### src/rtl/elm_pkg.sv
// Shared ELM constants: class count, default widths, saturation limits and the MAC FSM states.
package elm_pkg;

    localparam int unsigned NUM_CLASSES  = 10;
    localparam int unsigned NUM_HIDDEN   = 32;
    localparam int unsigned ACT_WIDTH    = 8;
    localparam int unsigned WEIGHT_WIDTH = 8;
    localparam int unsigned BIT_LENGTH   = 21;

    localparam logic signed [BIT_LENGTH-1:0] SAT_MAX = {1'b0, {(BIT_LENGTH-1){1'b1}}};
    localparam logic signed [BIT_LENGTH-1:0] SAT_MIN = {1'b1, {(BIT_LENGTH-1){1'b0}}};

    typedef enum logic {
        ACCUM = 1'b0,
        DONE  = 1'b1
    } mac_state_e;

endpackage

### src/rtl/mac_lane.sv
// One output-layer lane: unsigned activation times signed weight, saturating accumulate
// with a first-beat load so frames need no separate clear cycle.
module mac_lane #(
    parameter int unsigned act_width    = 8,
    parameter int unsigned weight_width = 8,
    parameter int unsigned bit_length   = 21
) (
    input  logic                         clock,
    input  logic                         reset,
    input  logic                         load_en,
    input  logic                         first,
    input  logic [act_width-1:0]         act,
    input  logic [weight_width-1:0]      weight,
    output logic signed [bit_length-1:0] sat_sum_c
);

    localparam int unsigned PROD_W = act_width + weight_width + 1;
    localparam int unsigned EXT_W  = bit_length + 1;
    localparam logic signed [EXT_W-1:0] MAX_EXT = $signed({2'b00, {(bit_length-1){1'b1}}});
    localparam logic signed [EXT_W-1:0] MIN_EXT = $signed({2'b11, {(bit_length-1){1'b0}}});

    logic signed [PROD_W-1:0]     act_s;
    logic signed [PROD_W-1:0]     weight_s;
    logic signed [PROD_W-1:0]     prod;
    logic signed [EXT_W-1:0]      sum_ext;
    logic signed [bit_length-1:0] acc_q;

    assign act_s    = $signed(PROD_W'({1'b0, act}));
    assign weight_s = PROD_W'($signed(weight));
    assign prod     = act_s * weight_s;
    assign sum_ext  = EXT_W'(acc_q) + EXT_W'(prod);

    // Clamp the one-bit-wider sum back into the score range
    always_comb begin
        sat_sum_c = bit_length'(sum_ext);
        if (sum_ext > MAX_EXT) begin
            sat_sum_c = bit_length'(MAX_EXT);
        end else if (sum_ext < MIN_EXT) begin
            sat_sum_c = bit_length'(MIN_EXT);
        end
    end

    always_ff @(posedge clock or negedge reset) begin
        if (!reset) begin
            acc_q <= '0;
        end else if (load_en) begin
            acc_q <= first ? bit_length'(prod) : sat_sum_c;
        end
    end

endmodule

### src/rtl/output_layer_mac.sv
// ELM output layer: ten parallel MAC lanes over a num_hidden-beat activation stream,
// publishing held saturated scores with a one-cycle result_valid pulse.
module output_layer_mac
    import elm_pkg::*;
#(
    parameter int unsigned num_hidden   = 32,
    parameter int unsigned act_width    = 8,
    parameter int unsigned weight_width = 8,
    parameter int unsigned bit_length   = 21
) (
    input  logic                                  clock,
    input  logic                                  reset,
    input  logic                                  clear,
    input  logic                                  in_valid,
    output logic                                  in_ready,
    input  logic [act_width-1:0]                  act_in,
    input  logic [NUM_CLASSES*weight_width-1:0]   weight_in,
    output logic signed [bit_length-1:0]          out0,
    output logic signed [bit_length-1:0]          out1,
    output logic signed [bit_length-1:0]          out2,
    output logic signed [bit_length-1:0]          out3,
    output logic signed [bit_length-1:0]          out4,
    output logic signed [bit_length-1:0]          out5,
    output logic signed [bit_length-1:0]          out6,
    output logic signed [bit_length-1:0]          out7,
    output logic signed [bit_length-1:0]          out8,
    output logic signed [bit_length-1:0]          out9,
    output logic                                  result_valid
);

    localparam int unsigned CNT_W = $clog2(num_hidden);

    mac_state_e                   state_q;
    mac_state_e                   state_d;
    logic [CNT_W-1:0]             count_q;
    logic                         accept;
    logic                         last_beat;
    logic signed [bit_length-1:0] lane_sum [NUM_CLASSES];
    logic signed [bit_length-1:0] out_q    [NUM_CLASSES];

    // Ready depends only on state and clear so upstream can never form a loop through it
    assign in_ready  = (state_q == ACCUM) && !clear;
    assign accept    = in_valid && in_ready;
    assign last_beat = accept && (count_q == CNT_W'(num_hidden - 1));

    always_ff @(posedge clock or negedge reset) begin
        if (!reset) begin
            state_q <= ACCUM;
        end else begin
            state_q <= state_d;
        end
    end

    always_comb begin
        state_d = state_q;
        case (state_q)
            ACCUM:   if (last_beat) state_d = DONE;
            DONE:    state_d = ACCUM;
            default: state_d = ACCUM;
        endcase
        if (clear) begin
            state_d = ACCUM;
        end
    end

    always_ff @(posedge clock or negedge reset) begin
        if (!reset) begin
            count_q      <= '0;
            result_valid <= 1'b0;
        end else begin
            result_valid <= last_beat;
            if (clear) begin
                count_q <= '0;
            end else if (accept) begin
                count_q <= last_beat ? '0 : count_q + CNT_W'(1);
            end
        end
    end

    for (genvar k = 0; k < NUM_CLASSES; k++) begin : g_lane
        mac_lane #(
            .act_width    (act_width),
            .weight_width (weight_width),
            .bit_length   (bit_length)
        ) u_lane (
            .clock     (clock),
            .reset     (reset),
            .load_en   (accept),
            .first     (count_q == '0),
            .act       (act_in),
            .weight    (weight_in[k*weight_width +: weight_width]),
            .sat_sum_c (lane_sum[k])
        );

        always_ff @(posedge clock or negedge reset) begin
            if (!reset) begin
                out_q[k] <= '0;
            end else if (last_beat) begin
                out_q[k] <= lane_sum[k];
            end
        end
    end

    assign out0 = out_q[0];
    assign out1 = out_q[1];
    assign out2 = out_q[2];
    assign out3 = out_q[3];
    assign out4 = out_q[4];
    assign out5 = out_q[5];
    assign out6 = out_q[6];
    assign out7 = out_q[7];
    assign out8 = out_q[8];
    assign out9 = out_q[9];

endmodule

### config.mk
export PLATFORM = ihp-sg13g2
export DESIGN_NAME = output_layer_mac
export DESIGN_NICKNAME = d
export VERILOG_FILES = /design/src/rtl/elm_pkg.sv /design/src/rtl/mac_lane.sv /design/src/rtl/output_layer_mac.sv
export SDC_FILE = /design/constraint.sdc
export NUM_CORES = 2
export LEC_CHECK = 0
export ABC_AREA = 1
export BUFFER_PORTS_ARGS = -buffer_cell sg13g2_buf_4
export CAP_MARGIN = 30
export CORE_AREA = 18 18 414 417
export CTS_BUF_LIST = sg13g2_buf_4 sg13g2_buf_8 sg13g2_buf_16
export CTS_CLUSTER_SIZE = 8
export DETAILED_ROUTE_END_ITERATION = 8
export DIE_AREA = 0 0 432 435
export GPL_TIMING_DRIVEN = 0
export PLACE_DENSITY = 0.78
export SLEW_MARGIN = 20
export SYNTH_ARGS = -nofsm -noshare
export SYNTH_HDL_FRONTEND = slang
export SYNTH_SLANG_ARGS = --single-unit
### constraint.sdc
create_clock -name clock -period 7.78 [get_ports clock]
set_input_delay 1.556 -clock clock [delete_from_list [all_inputs] [get_ports clock]]
set_output_delay 1.556 -clock clock [all_outputs]
set_load 0.01 [all_outputs]
# Word level (Yosys, flattened, before mapping)

Cells that the tools add are included.

Bits of input ports: 92
Flip-flop bits (word level): 427

Reductions and logical operators: 6
Mux-type cells: 36
$add $sub $neg: 11
Eq/ne operators: 1
Multiply operators: 10
Order comparisons: 20
Bitwise operators: 1

Operator list:

| cell                 | number |
|---|---|
| $mux 21              | 30 |
| $add 21x17->22       | 10 |
| $gt 22x21->1 const B | 10 |
| $lt 22x21->1 const B | 10 |
| $mul 9x8->17         | 10 |
| $mux 5               | 3 |
| $add 5x1->5 const B  | 1 |
| $eq 5x5->1 const B   | 1 |
| $logic_not 5->1      | 1 |
| $logic_and 1x1->1    | 3 |
| $mux 1               | 2 |
| $pmux 1 s2           | 1 |
| $reduce_bool 2->1    | 1 |
| $logic_not 1->1      | 1 |
| $not 1->1            | 1 |

# Longest topological paths before layout

Depth after elaboration: 7
Gate-level depth with buffers: 47
Depth with buffers taken out: 42

# By module

Synthesis repeated with hierarchy kept, for this count alone.

Cell total of the unflattened synthesis: 8955
Area, all modules: 101612.5 um2

By module, submodules not included:

| module           | area an instance (um2) | seq. area each (um2) | times used | cells an instance |
|---|---|---|---|---|
| mac_lane         | 8429.6                 | 1028.8               | 10         | 798 |
| output_layer_mac | 17316.6                | 10581.6              | 1          | 975 |

# Worst setup path after synthesis

No wires, ideal clock.

Path kind: input to register
Start: in act_in[3]
End: reg out_q, in the netlist out4[10]
Path slack: 2.899 ns
Data required time: 7.661 ns
Stages on the path: 36
Path buffers: 9
Arrival: 4.762 ns
Cells stage by stage: buf_8 buf_16 buf_16 buf_16 buf_16 buf_16 buf_8 nor2_1 xnor2_1 xnor2_1 xnor2_1 nand2_1 o21ai_1 xor2_1 xor2_1 xor2_1 nor2b_1 nor2_1 nor2b_1 nand3_1 nand2_2 nand2_2 nand2_2 nand2_2 nand2_2 xnor2_1 xnor2_1 nand3_1 nand2_2 nand4_1 nand2_2 nand4_1 buf_8 buf_16 nand3_1 nor2b_2

Word-level cells in the longest chain between the ends: 5

RTL lines:

| item                          | line                   | RTL |
|---|---|---|
| start, declared               | output_layer_mac.sv:16 | `input logic [act_width-1:0] act_in,` |
| $mul 9x8->17 (*)              | mac_lane.sv:30         | `assign prod = act_s * weight_s;` |
| $add 21x17->22 (*)            | mac_lane.sv:31         | `assign sum_ext = EXT_W'(acc_q) + EXT_W'(prod);` |
| $lt 22x21->1                  | mac_lane.sv:38         | `end else if (sum_ext < MIN_EXT) begin` |
| $mux 21                       | mac_lane.sv:38         |  |
| $mux 21 (*)                   | mac_lane.sv:36         | `if (sum_ext > MAX_EXT) begin` |
| end signal, assigned by index | output_layer_mac.sv:99 | `out_q[k] <= lane_sum[k];` |
| end, declared                 | output_layer_mac.sv:39 | `logic signed [bit_length-1:0] out_q [NUM_CLASSES];` |

Every way passes the cells marked *; elsewhere a longest branch is shown, timed or not.
A chain may end at the register's enable or synchronous reset.

# Worst setup path after layout

Start: in act_in[7]
End: reg g_lane[2].u_lane.acc_q[12]

Word-level cells in the longest chain between the ends: 6

RTL lines:

| item                 | line           | RTL |
|---|---|---|
| $mul 9x8->17 (*)     | mac_lane.sv:30 |  |
| $add 21x17->22       | mac_lane.sv:31 |  |
| $lt 22x21->1         | mac_lane.sv:38 |  |
| $mux 21              | mac_lane.sv:38 |  |
| $mux 21              | mac_lane.sv:36 |  |
| $mux 21 (*)          | mac_lane.sv:47 | `acc_q <= first ? bit_length'(prod) : sat_sum_c;` |
| end signal, assigned | mac_lane.sv:47 |  |
| end, declared        | mac_lane.sv:26 | `logic signed [bit_length-1:0] acc_q;` |

Marked as above.

==> impl_metrics.csv <==
group,metric,value,unit
critical_path,critPathCaptureType,"flip-flop",
global_routing,grt_overflow,0,
finish,mostFrequentLayoutCell,"nand2_1",
floorplan,start_util,59.4,%
clock_tree,ctsRootBufferMaster,"buf_16",
sta,drv_slew,0,
global_routing,grt_max_degree,9,
global_routing,grt_pass1_vias,49444,
sta,relSlewSlack,75.1,%
finish,mostFrequentLayoutCells,"1795 x nand2_1, 834 x xnor2_1, 749 x inv_1",
sta,clock_skew,0.0201,ns
min_path,whs_path_depth,2,
logic_synthesis,synth.area.mux_share,2.87,%
sta,max_freq,131,MHz
sta,tns,0,ns
clock_tree,hold_buffers,0,
detailed_routing,ant_nets,0,
clock_tree,cts_buffers,63,
detailed_routing,via_count,52705,
clock_tree,cts_tree,"done",
sta,finalCriticalPeriod,7.64,ns
detailed_routing,metal3_length,115000,um
critical_path,cp.arrival,7.84,ns
finish,syn_to_final_growth,9.10,%
min_path,hold_path.class,"flip-flop to flip-flop",
clock_tree,htreeDepth,3,
sta,rsz0062_at_grt,"no",
run_status,status,"completed",
floorplan,nWellTaps,0,
detailed_routing,first_pass_iters,5,
global_routing,grt_first_pass_wirelength,371000,um
critical_path,max_stage_delay,0.32,ns
sta,finalHoldViolations,0,
logic_synthesis,synthSimpleGateAreaFrac,34.1,%
detailed_routing,metal4_length,25000,um
finish,stdcell_area,102000,um^2
logic_synthesis,ys_dominant_reg_cell,"dfrbpq_1",
floorplan,die_h,435,um
finish,drive_above_1_share,12.0,%
critical_path,critPathKind,"primary input to flip-flop",
finish,nFillCells,8539,
logic_synthesis,postSynthAreaPerCell,11.8,um^2
sta,worst_slack,0.136,ns
clock_tree,clk_latency,0.32,ns
detailed_routing,avgViaCountPerCell,6.21,
logic_synthesis,synth_seq_cells,426,
placement,dpl.hpwl,214000,um
floorplan,die_area,188000,um^2
placement,numPortBuffers,214,
finish,final_util,64.8,%
power,cellPowerDensity,141,nW/um^2
critical_path,crit_buf_inv,19,
critical_path,critical-path-top-delay-family,"buffers and inverters",
logic_synthesis,netlist-cell-type-count,36,
floorplan,die_w,432,um
global_routing,gr-usage-all-layers,17.2,%
logic_synthesis,ys_warn_count,1,
sta,drv_fanout,0,
floorplan,boundaryPins,304,
finish,regArea,20900,um^2
placement,gp_congestion,0.532,
global_routing,antenna_found_initial,4,
critical_path,crit_cells,40,
clock_tree,clockBufferDepth,3,
clock_tree,cts.sinks,426,
logic_synthesis,yosysSeqAreaShare,22.4,%
floorplan,fp-row-count,105,
finish,fin_nets,8573,
finish,fin_cells,8485,
logic_synthesis,syn_area,93200,um^2
clock_tree,clkTransAtPathRegs,0.03,ns
critical_path,cp.required,7.98,ns
power,p_leak,4060,nW
sta,period_share,98.3,%
logic_synthesis,synthXorXnorAreaFrac,18.0,%
logic_synthesis,synth_comb_area_leader,"simple AND/OR/NAND/NOR gates",
detailed_routing,wl_per_cell,30.2,um
placement,preCtsSetupSlack,-1.03,ns
detailed_routing,drt-total-wl,256000,um
logic_synthesis,syn_inst,7882,
run,maxCapViolCount,0,
critical_path,cpMaxStageDelayCell,"buf_1",
sta,tightestPinTransition,0.624,ns
critical_path,critPathMaxFanout,8,
logic_synthesis,synth_compound_area_share,10.1,%
logic_synthesis,synth_nets,7974,
critical_path,crit_top_cell,"nand2_1",
finish,multiInputGateArea,60600,um^2
critical_path,startpoint_type,"primary input",
detailed_routing,drt_iter0_drc,4295,
placement,dp.cells,8415,
critical_path,rr_worst_depth,36,
detailed_routing,drt-metal2-wl,112000,um
detailed_routing,drc,0,
sta,setup_viol,0,
placement,place_area,98700,um^2
floorplan,coreArea,157000,um^2
power,ir_worst_vdd,11.8,mV
## registers in the layout, indices dropped and copies added (netlist names)
register	count
count_q	5
g_lane.u_lane.acc_q	210
out0	21
out1	21
out2	21
out3	21
out4	21
out5	21
out6	21
out7	21
out8	21
out9	21
result_valid	1
## repair_timing
item,in CTS,in global routing
gates resized for setup,17,19
setup buffers,0,1
pin swaps,0,0
endpoints found under the setup margin,317,252
## stage by stage
stage | hold WS, ns | power (mW)
2_1_floorplan | 0.268 | 10.4
3_3_place_gp | 0.280 | 11.9
3_5_place_dp | 0.282 | 12.2
4_1_cts | 0.291 | 14.1
5_1_grt | 0.303 | 15.3
6_report | 0.291 | 14.4
## synthesized netlist by cell type, types with 31 or more instances
cell / n / area [um^2]
nand3_1: 411 / 3730
buf_1: 176 / 1280
buf_16: 51 / 2310
o21ai_1: 332 / 3010
buf_8: 83 / 1960
or2_1: 31 / 281
nand4_1: 42 / 457
dfrbpq_1: 426 / 20900
xnor2_1: 834 / 12100
buf_2: 108 / 980
mux2_1: 133 / 2410
nor2_1: 685 / 4970
xor2_1: 321 / 4660
a22oi_1: 73 / 792
nand2_1: 1795 / 13000
buf_4: 53 / 769
nor3_1: 57 / 517
nor2b_1: 282 / 2560
nand2_2: 291 / 3170
inv_1: 749 / 4080
nand2b_1: 183 / 1660
a21oi_1: 536 / 4860
and2_1: 44 / 399
## kinds of logic (layout without fill, tap and decap cells)
| kind of cell | after synthesis | count (layout) |
|---|---|---|
| buf+inv | 1256 | 1857 |
| mux | 146 | 146 |
| compound gates | 996 | 996 |
| other cells | 0 | 2 |
| simple gates | 3903 | 3903 |
| xor+xnor | 1155 | 1155 |
| flops | 426 | 426 |
## worst min-delay path, stage by stage, from the launching register on
cell and delay [ns]:
dfrbpq_1 0.18, nand2_1 0.04, o21ai_1 0.04
## final cells by class
class                   instances  share of cell area (%)
inverters                     775                    4.22
diodes                          2                  0.0107
clock buffers                  65                    2.90
flip-flops and latches        426                    20.5
repair buffers                534                    5.42
plain buffers                 481                    7.32
clock inverters                 2                  0.0178
multi-input cells            6200                    59.6
## per-layer routing
layer	GRT usage, %	part of all wire (%)
Metal2	38.2	44
Metal3	28.3	45
Metal4	2.61	9.7
Metal5	0.690	1.5
## report_power, final
part | internal, mW | switching (mW)
clock network | 1.22 | 0.704
logic | 3.39 | 5.42
registers | 3.52 | 0.124
total | 8.12 | 6.25
## worst paths after layout
| path | to | start | slack [ns] |
|---|---|---|---|
| worst max-delay path | g_lane[2].u_lane.acc_q[12] | act_in[7] | 0.14 |
| worst min-delay path | g_lane[7].u_lane.acc_q[6] | g_lane[7].u_lane.acc_q[6] | 0.29 |
| worst max register to register | g_lane[0].u_lane.acc_q[15] | g_lane[0].u_lane.acc_q[1] | 4.03 |
| worst min register to register | g_lane[7].u_lane.acc_q[6] | g_lane[7].u_lane.acc_q[6] | 0.29 |
| max in group asynchronous | out3[17] | reset | 4.65 |
| min in group asynchronous | out0[7] | reset | 1.95 |
No activity file was read; power rests on OpenSTA's default activity.
